--- src/rtl/pixel_write_arbiter_pkg.sv ---
// Shared graphics definitions: memory word layout and the write-request bundle.
package pixel_write_arbiter_pkg;

  localparam int MEM_W      = 32;  // frame-buffer word width
  localparam int BE_W       = 4;   // one enable per byte of the word
  localparam int DEF_ADDR_W = 16;  // default word-address width

  // Request bundle as stored in the write FIFO, MSB first: {addr, wben, data}.
  typedef struct packed {
    logic [DEF_ADDR_W-1:0] addr;
    logic [BE_W-1:0]       wben;
    logic [MEM_W-1:0]      data;
  } pix_req_t;

  // Bundle width for an arbitrary address width.
  function automatic int req_width(input int addr_w);
    return addr_w + BE_W + MEM_W;
  endfunction

endpackage

--- src/rtl/pixel_write_arbiter_sync_fifo.sv ---
// Generic synchronous FIFO with registered occupancy count.
// DEPTH must be a power of two so the pointers wrap for free.
module sync_fifo #(
  parameter int WIDTH = 52,
  parameter int DEPTH = 4
) (
  input  logic                     clk,
  input  logic                     rst_,
  input  logic                     push,
  input  logic [WIDTH-1:0]         push_data,
  input  logic                     pop,
  output logic [WIDTH-1:0]         head,
  output logic                     full,
  output logic                     empty,
  output logic [$clog2(DEPTH):0]   count
);

  localparam int AW = $clog2(DEPTH);
  localparam int CW = AW + 1;

  logic [WIDTH-1:0] mem [DEPTH];
  logic [AW-1:0]    wr_ptr, rd_ptr;
  logic             do_push, do_pop;

  assign full    = (count == CW'(DEPTH));
  assign empty   = (count == '0);
  assign do_push = push & ~full;
  assign do_pop  = pop & ~empty;
  assign head    = mem[rd_ptr];

  // Storage array; contents are don't-care until written, so no reset.
  always_ff @(posedge clk) begin
    if (do_push) mem[wr_ptr] <= push_data;
  end

  // Pointers and occupancy; a simultaneous push and pop leaves count unchanged.
  always_ff @(posedge clk or negedge rst_) begin
    if (!rst_) begin
      wr_ptr <= '0;
      rd_ptr <= '0;
      count  <= '0;
    end else begin
      if (do_push) wr_ptr <= wr_ptr + AW'(1);
      if (do_pop)  rd_ptr <= rd_ptr + AW'(1);
      case ({do_push, do_pop})
        2'b10:   count <= count + CW'(1);
        2'b01:   count <= count - CW'(1);
        default: count <= count;
      endcase
    end
  end

endmodule

--- src/rtl/pixel_write_arbiter.sv ---
// Two-client round-robin pixel write arbiter feeding the frame-buffer port
// through a small FIFO that rides out memory stalls.
module pixel_write_arbiter
  import pixel_write_arbiter_pkg::*;
#(
  parameter int FIFO_DEPTH = 4,
  parameter int ADDR_W     = DEF_ADDR_W
) (
  input  logic              clk,
  input  logic              rst_,
  input  logic [MEM_W-1:0]  p0_data,
  input  logic [ADDR_W-1:0] p0_addr,
  input  logic [BE_W-1:0]   p0_wben,
  input  logic              p0_rts,
  output logic              p0_rtr,
  input  logic [MEM_W-1:0]  p1_data,
  input  logic [ADDR_W-1:0] p1_addr,
  input  logic [BE_W-1:0]   p1_wben,
  input  logic              p1_rts,
  output logic              p1_rtr,
  input  logic              mem_stall,
  output logic              mem_we,
  output logic [ADDR_W-1:0] mem_addr,
  output logic [MEM_W-1:0]  mem_wdata,
  output logic [BE_W-1:0]   mem_wben,
  output logic              idle
);

  localparam int REQ_W = ADDR_W + BE_W + MEM_W;
  localparam int CW    = $clog2(FIFO_DEPTH) + 1;

  logic [1:0]            rts, gnt;
  logic [1:0][REQ_W-1:0] req;
  logic [REQ_W-1:0]      win_req, head;
  logic                  last;   // port served by the most recent transfer
  logic                  xfer, push, fifo_full, fifo_empty;
  logic [CW-1:0]         fifo_count;

  assign rts    = {p1_rts, p0_rts};
  assign req[0] = {p0_addr, p0_wben, p0_data};
  assign req[1] = {p1_addr, p1_wben, p1_data};

  // Grant: nothing while full (registered count), else round-robin on contention.
  always_comb begin
    gnt = 2'b00;
    if (!fifo_full) begin
      case (rts)
        2'b01:   gnt = 2'b01;
        2'b10:   gnt = 2'b10;
        2'b11:   gnt = last ? 2'b01 : 2'b10;
        default: gnt = 2'b00;
      endcase
    end
  end

  assign p0_rtr  = gnt[0];
  assign p1_rtr  = gnt[1];
  assign xfer    = |gnt;
  assign win_req = req[gnt[1]];
  // Zero-enable writes are handshaken but never reach memory.
  assign push    = xfer & (|win_req[MEM_W +: BE_W]);

  // Remember who was served; reset to 1 so port 0 wins the first contention.
  always_ff @(posedge clk or negedge rst_) begin
    if (!rst_)     last <= 1'b1;
    else if (xfer) last <= gnt[1];
  end

  sync_fifo #(
    .WIDTH (REQ_W),
    .DEPTH (FIFO_DEPTH)
  ) u_fifo (
    .clk       (clk),
    .rst_      (rst_),
    .push      (push),
    .push_data (win_req),
    .pop       (mem_we),
    .head      (head),
    .full      (fifo_full),
    .empty     (fifo_empty),
    .count     (fifo_count)
  );

  assign mem_we = ~fifo_empty & ~mem_stall;
  assign idle   = (fifo_count == '0) & ~p0_rts & ~p1_rts;

  // Present the FIFO head to memory; force zeros when there is nothing queued.
  always_comb begin
    mem_addr  = '0;
    mem_wben  = '0;
    mem_wdata = '0;
    if (!fifo_empty) begin
      mem_addr  = head[MEM_W+BE_W +: ADDR_W];
      mem_wben  = head[MEM_W +: BE_W];
      mem_wdata = head[0 +: MEM_W];
    end
  end

endmodule

--- config.mk ---
export PLATFORM = ihp-sg13g2
export DESIGN_NAME = pixel_write_arbiter
export DESIGN_NICKNAME = d
export VERILOG_FILES = /design/src/rtl/pixel_write_arbiter_pkg.sv /design/src/rtl/pixel_write_arbiter_sync_fifo.sv /design/src/rtl/pixel_write_arbiter.sv
export SDC_FILE = /design/constraint.sdc
export NUM_CORES = 1
export LEC_CHECK = 0
export ABC_AREA = 1
export BUFFER_PORTS_ARGS = -buffer_cell sg13g2_buf_2
export CORE_MARGIN = 30
export CORE_UTILIZATION = 58
export CTS_CLUSTER_SIZE = 7
export DETAILED_ROUTE_END_ITERATION = 8
export PLACE_DENSITY = 0.82
export RECOVER_POWER = 25
export SLEW_MARGIN = 15
export SYNTH_ARGS = -nofsm -noshare
export SYNTH_HDL_FRONTEND = slang
export SYNTH_HIERARCHICAL = 1
export SYNTH_SLANG_ARGS = --single-unit
--- constraint.sdc ---
create_clock -name clk -period 2.4 [get_ports clk]
set_clock_uncertainty 0.15 [all_clocks]
set_input_delay 0.12 -clock clk [delete_from_list [all_inputs] [get_ports clk]]
set_output_delay 0.12 -clock clk [all_outputs]
set_load 0.005 [all_outputs]
## Word level (Yosys, flattened, before mapping)

Memories as Yosys holds them, arrays and structs flattened.
Cells that the tools add are included.

| storage, ports and cells | value |
|---|---|
| bits in registers | 8 |
| RAM bits | 208 |
| input bits | 109 |
| output and inout port bits | 56 |
| word-level logic and storage cells | 42 |
| memories | 1 |

Memories:

| name | depth | bits a word | rd ports | clocked after Yosys merged registers in | write ports | RTL line | RTL |
|---|---|---|---|---|---|---|---|
| u_fifo.mem | 4 | 52 | 1 | 0 | 1 | pixel_write_arbiter_sync_fifo.sv:21 | `logic [WIDTH-1:0] mem [DEPTH];` |

| cells by class | value |
|---|---|
| add/sub/neg operators | 4 |
| order comparisons | 1 |
| eq/ne operators | 6 |
| mux-type cells | 11 |
| bitwise gates (word level) | 11 |
| reduce and logical (&&, ||, !) cells | 4 |

Operators by type and width:

| kind | number |
|---|---|
| two-way mux 52 bit | 2 |
| two-way mux 32 bit | 1 |
| two-way mux 16 bit | 1 |
| bitwise AND 1 bit | 6 |
| equality test 2 bit (second input constant) | 3 |
| one-hot mux 2 bit (3 select lines) | 1 |
| one-hot mux 3 bit (2 select lines) | 1 |
| inverter 1 bit | 5 |
| adder 2 x 1 -> 2 bit (second input constant) | 2 |
| equality test 2 x 1 -> 1 bit (second input constant) | 2 |
| two-way mux 2 bit | 2 |
| two-way mux 4 bit | 1 |
| OR reduction 4 bit | 1 |
| adder 3 x 1 -> 3 bit (second input constant) | 1 |
| equality test 3 bit (second input constant) | 1 |
| zero test 3 bit | 1 |
| subtractor 3 x 1 -> 3 bit (second input constant) | 1 |
| less-than comparator 1 x 2 -> 1 bit (second input constant) | 1 |
| two-way mux 1 bit | 2 |
| nonzero test 2 bit | 1 |
| OR reduction 2 bit | 1 |

## Depth between registers and ports, before layout

| logic depth | value |
|---|---|
| word-level depth | 10 |
| depth in mapped cells | 18 |
| depth with buffers taken out | 17 |

## By module

The synthesis kept the hierarchy.

Modules (own cells, without submodules):

| module | instances | cells an instance | area an instance (um^2) | sequential area each (um^2) |
|---|---|---|---|---|
| sync_fifo | 1 | 1067 | 17944.3 | 10532.6 |
| pixel_write_arbiter | 1 | 147 | 1807.1 | 49.0 |

## Least setup slack after synthesis

No wires, ideal clock.

| timing path | value |
|---|---|
| kind | reg-to-reg |
| start | register u_fifo.count[0] |
| end | memory u_fifo.mem[0][0] |
| setup time | 0.127 ns |
| arrival | 1.463 ns |
| data required time | 2.123 ns |
| setup slack | 0.661 ns |
| cell stages (with the launch flop) | 18 |
| buffers on the path | 3 |
| clock period less this slack | 1.739 ns |
| cells stage by stage | dfrbpq_1 -> nor2_2 -> nand2_1 -> inv_1 -> nor2_2 -> nand2_2 -> nand2b_1 -> nand2_1 -> nand2_1 -> nor2_1 -> nor2b_1 -> inv_1 -> a21oi_2 -> nand3_1 -> buf_4 -> buf_8 -> buf_8 -> o21ai_1 |

| between the ends | value |
|---|---|
| longest elaborated chain between the ends | 9 |
| elaborated cells on any way between the ends | 11 |
| classes of those cells | 1 x eq/ne; 5 x mux; 3 x bitwise; 2 x reduce/logical |

RTL lines:

| what | RTL line | RTL |
|---|---|---|
| from (decl) | pixel_write_arbiter_sync_fifo.sv:15 | `output logic [$clog2(DEPTH):0] count` |
| from (signal assigned) | pixel_write_arbiter_sync_fifo.sv:46 | `2'b10: count <= count + CW'(1);` |
| from (signal assigned) | pixel_write_arbiter_sync_fifo.sv:47 | `2'b01: count <= count - CW'(1);` |
| from (signal assigned) | pixel_write_arbiter_sync_fifo.sv:48 | `default: count <= count;` |
| equality test 3 bit * | pixel_write_arbiter_sync_fifo.sv:25 | `assign full = (count == CW'(DEPTH));` |
| named net fifo_full | pixel_write_arbiter.sv:36 | `logic xfer, push, fifo_full, fifo_empty;` |
| two-way mux 2 bit * | pixel_write_arbiter.sv:46 | `if (!fifo_full) begin` |
| two-way mux 52 bit (not written as such) (2 in a row) | pixel_write_arbiter.sv:59 | `assign win_req = req[gnt[1]];` |
| OR reduction 4 bit | pixel_write_arbiter.sv:61 | `assign push = xfer & (\|win_req[MEM_W +: BE_W]);` |
| bitwise AND 1 bit * | pixel_write_arbiter.sv:61 |  |
| named net push | pixel_write_arbiter.sv:36 |  |
| bitwise AND 1 bit * | pixel_write_arbiter_sync_fifo.sv:27 | `assign do_push = push & ~full;` |
| two-way mux 1 bit * | pixel_write_arbiter_sync_fifo.sv:33 | `if (do_push) mem[wr_ptr] <= push_data;` |
| two-way mux 1 bit (not written as such) * | pixel_write_arbiter_sync_fifo.sv:33 |  |
| to (decl) | pixel_write_arbiter_sync_fifo.sv:21 |  |

The timed path passes the listed nets; every way through them passes the cells marked *. The select of a mux whose other input is x is not followed.

## Worst setup path in the final report

| timing path | value |
|---|---|
| start | register u_fifo.count[0] |
| end | memory u_fifo.mem[2][43] |

Same word-level chain as after synthesis.

==> results by group <==
Run status
  • Status: finished, final reports clean

Synth
  • Dominant synthesized flop cell: dfrbpq_1
  • Most common cell in the synthesized netlist: nand2_1
  • Xor and xnor area share after synthesis: 0.367%
  • Cell count after synthesis: 1,214
  • Netlist cell types: 26
  • Main combinational cell family by area after synthesis: compound AO/OA/AOI/OAI gates
  • Post-Synthesis Cell Area: 19,800 um2
  • Complex-gate fraction of the synthesized area: 17.5%
  • Fraction of synthesized area in multiplexers: 4.41%
  • Synth top cells by count: nand2_1, dfrbpq_1, o21ai_1, a21oi_1, inv_1
  • Seq/Total Area, Yosys: 53.6%
  • Post-Syn Area per Cell: 16.3 um2
  • Flop and latch count out of synthesis: 216
  • Yosys top cell area share: 53.6%
  • YS warnings: 4
  • Area contributors post-synth: dfrbpq_1, nand2_1, o21ai_1
  • Area leader, netlist: dfrbpq_1
  • Post-synthesis simple-gate area fraction: 15.9%

Drt
  • Metal3 Wirelength: 17,900 um
  • Via density: 5.64
  • Per-cell routed wire length: 24.9 um
  • DRC Markers: 0
  • Via Count: 9,545
  • Detailed Route Iter0 Violations: 530
  • Metal2 wire length: 22,400 um
  • Post-Route WL: 42,200 um
  • DRT Pass-1 Iters: 5
  • Highest Signal Layer: Metal5
  • Post-route ant nets: 0
  • WL Metal4: 1870 um

Global routing
  • Total GRT Usage: 9.24%
  • Vias in the first global route: 9,545
  • First-pass GRT wire length: 64,500 um
  • Initial antenna violation count: 0
  • Pin count of the biggest net entering global routing: 9
  • Overflow after GRT: 0

Floorplanning
  • Chip width: 245 um
  • Die area: 59,800 um2
  • Initial Util: 59.2%
  • Row cnt: 48
  • TAP cells: 0
  • Top Ports: 165
  • Die Y-Extent: 245 um
  • Core ar.: 33,400 um2

Setup path
  • CP Launch Type: register
  • Worst endpoint required time: 2390 ps
  • CP Buf/Inv Count: 7
  • Critical Path, Cell by Cell: nor2_2 > nand2_1 > inv_1 > nor2_2 > buf_1 > nand3b_1 > nand2_1 > nand2_1 > nor2_1 > nor2b_1 > inv_1 > a21oi_2 > nand3_1 > buf_4 > buf_2 > buf_1 > buf_1 > o21ai_1
  • Top delay family on crit path: simple AND/OR/NAND/NOR gates
  • Reg2Reg Depth: 18
  • Crit path depth: 18
  • Worst setup EP type: register
  • Critical Path Max Stage Delay: 210 ps
  • Crit-path max FO: 8
  • Critical path class: register to register
  • CP max-delay cell: dfrbpq_2
  • Crit path arrival time: 2280 ps

Power
  • Power Density: 671 nW/um2
  • Peak VDD IR: 18.3 mV
  • Tot Pwr: 16.4 mW
  • Pleak: 722 nW

STA
  • Final min period: 2290 ps
  • Fin crit share: 95.3%
  • Max frequency: 437 MHz
  • Worst-Margin Slew: 347 ps
  • Max-fanout violation count: 0
  • Final Hold Fails: 0
  • Setup violations, final: 0
  • Slew Viols, Final: 0
  • Max-slew headroom: 86.2%

Clocking
  • Clock transition at path regs: 20 ps
  • H-tree depth: 3
  • Clk Latency, worst-skew pair: 290 ps
  • CTS buffer count: 40
  • CTS max path bufs: 3
  • CTS Root Cell: buf_8
  • Sink Count: 216
  • CTS tree: done

Placement
  • RePlAce Congestion: 0.545
  • DP HPWL: 33,000 um
  • Dpl cells: 1,644
  • Post-DP Area: 22,700 um2
  • Port Buf Inserts: 164

Final layout
  • Antenna Cells: 0
  • Final instance area: 24,400 um2
  • Fraction of layout cells with a size suffix above 1: 13.4%
  • Final Instance Count excl. Fillers: 1,692
  • FILL cells: 1,507
  • Area Overhead vs Synth: 23.6%
  • Register area: 10,600 um2
  • Multi-input logic area: 7540 um2
  • Nets: 1,801

Worst hold path
  • Hold depth: 4
  • Hold crit path type: input pin to register

Run
  • # Max-Cap Violations: 0
-- placed cells by master (no fill, tap or decap) --
| master | instances |
|---|---|
| buf_4 | 5 |
| nor2_2 | 2 |
| nand2_1 | 329 |
| nor2b_1 | 53 |
| a21o_1 | 1 |
| dlygate4sd3_1 | 2 |
| nor4_1 | 1 |
| nor2_1 | 4 |
| dfrbpq_1 | 214 |
| and2_1 | 1 |
| a22oi_1 | 52 |
| a21oi_1 | 106 |
| buf_2 | 169 |
| nand2_2 | 3 |
| xor2_1 | 2 |
| tiehi | 208 |
| buf_1 | 144 |
| mux2_1 | 48 |
| o21ai_1 | 210 |
| inv_2 | 1 |
| nand2b_1 | 5 |
| nand3_1 | 9 |
| nand3b_1 | 3 |
| inv_1 | 71 |
| xnor2_1 | 3 |
| buf_8 | 11 |
| buf_16 | 32 |
| a21oi_2 | 1 |
| dfrbpq_2 | 2 |
-- what timing repair did --
item / 4_1_cts / 5_1_grt
setup buffers: 0 / 4
gates resized for setup: 0 / 5
endpoints found under the hold margin: 9 / 0
hold buffers: 2 / 0
endpoints found under the setup margin: 0 / 107
-- sequential cells by signal, summed over array words and instances (netlist names) --
signal	cells
u_fifo/mem	208
u_fifo/wr_ptr	2
u_fifo/rd_ptr	2
u_fifo/count	3
last	1
-- where the power goes --
group	switching, mW	internal [mW]
logic	3.05	2.17
registers	0.609	7.28
clock network	1.09	2.21
-- final timing paths --
kind | to | slack [ps] | startpoint
max in group asynchronous | last | 1600 | rst_
min reg2reg | u_fifo/mem[3][36] | 140 | u_fifo/mem[3][36]
min in group asynchronous | u_fifo/wr_ptr[0] | 470 | rst_
min | u_fifo/mem[0][46] | 30 | p0_addr[10]
max | u_fifo/mem[2][43] | 110 | u_fifo/count[0]
max reg2reg | u_fifo/mem[2][43] | 110 | u_fifo/count[0]
-- routing by layer --
| layer | track usage [%] | up-vias |
|---|---|---|
| Metal1 | - | 4960 |
| Metal2 | 23.7 | 4302 |
| Metal3 | 14.1 | 279 |
| Metal4 | 0.236 | 4 |
| Metal5 | 0 | - |
-- worst min-delay path: stages --
cell and delay (ps):
buf_2 50, mux2_1 80, inv_1 70, o21ai_1 90
-- area by class of cell --
type / instances / area share, %
clock buffer: 41 / 6.81
clock inverter: 1 / 0.0223
inverter: 71 / 1.59
multi-input combinational: 833 / 30.9
sequential: 216 / 43.3
tie: 208 / 6.18
timing repair buffer: 322 / 11.2
-- kinds of logic after synthesis --
kind of cell,count (synthesis)
AND/OR/NAND/NOR,410
AO/OA/AOI/OAI,370
flip-flops,216
buffers and inverters,164
multiplexers,48
XOR/XNOR,5
other,1
-- metrics by stage --
stage	util, %	TNS (ps)	hold WS [ps]	worst slack, ps
final	73.2	0	32.0	113
after global routing	73.2	-103	18.6	-21.6
after CTS	73.1	0	11.9	65.5
after detailed placement	68.0	0	131	118
after global placement	68.0	0	126	260
after floorplan	-	0	67.0	661
Note: power is estimated with default switching activity, not from simulation.
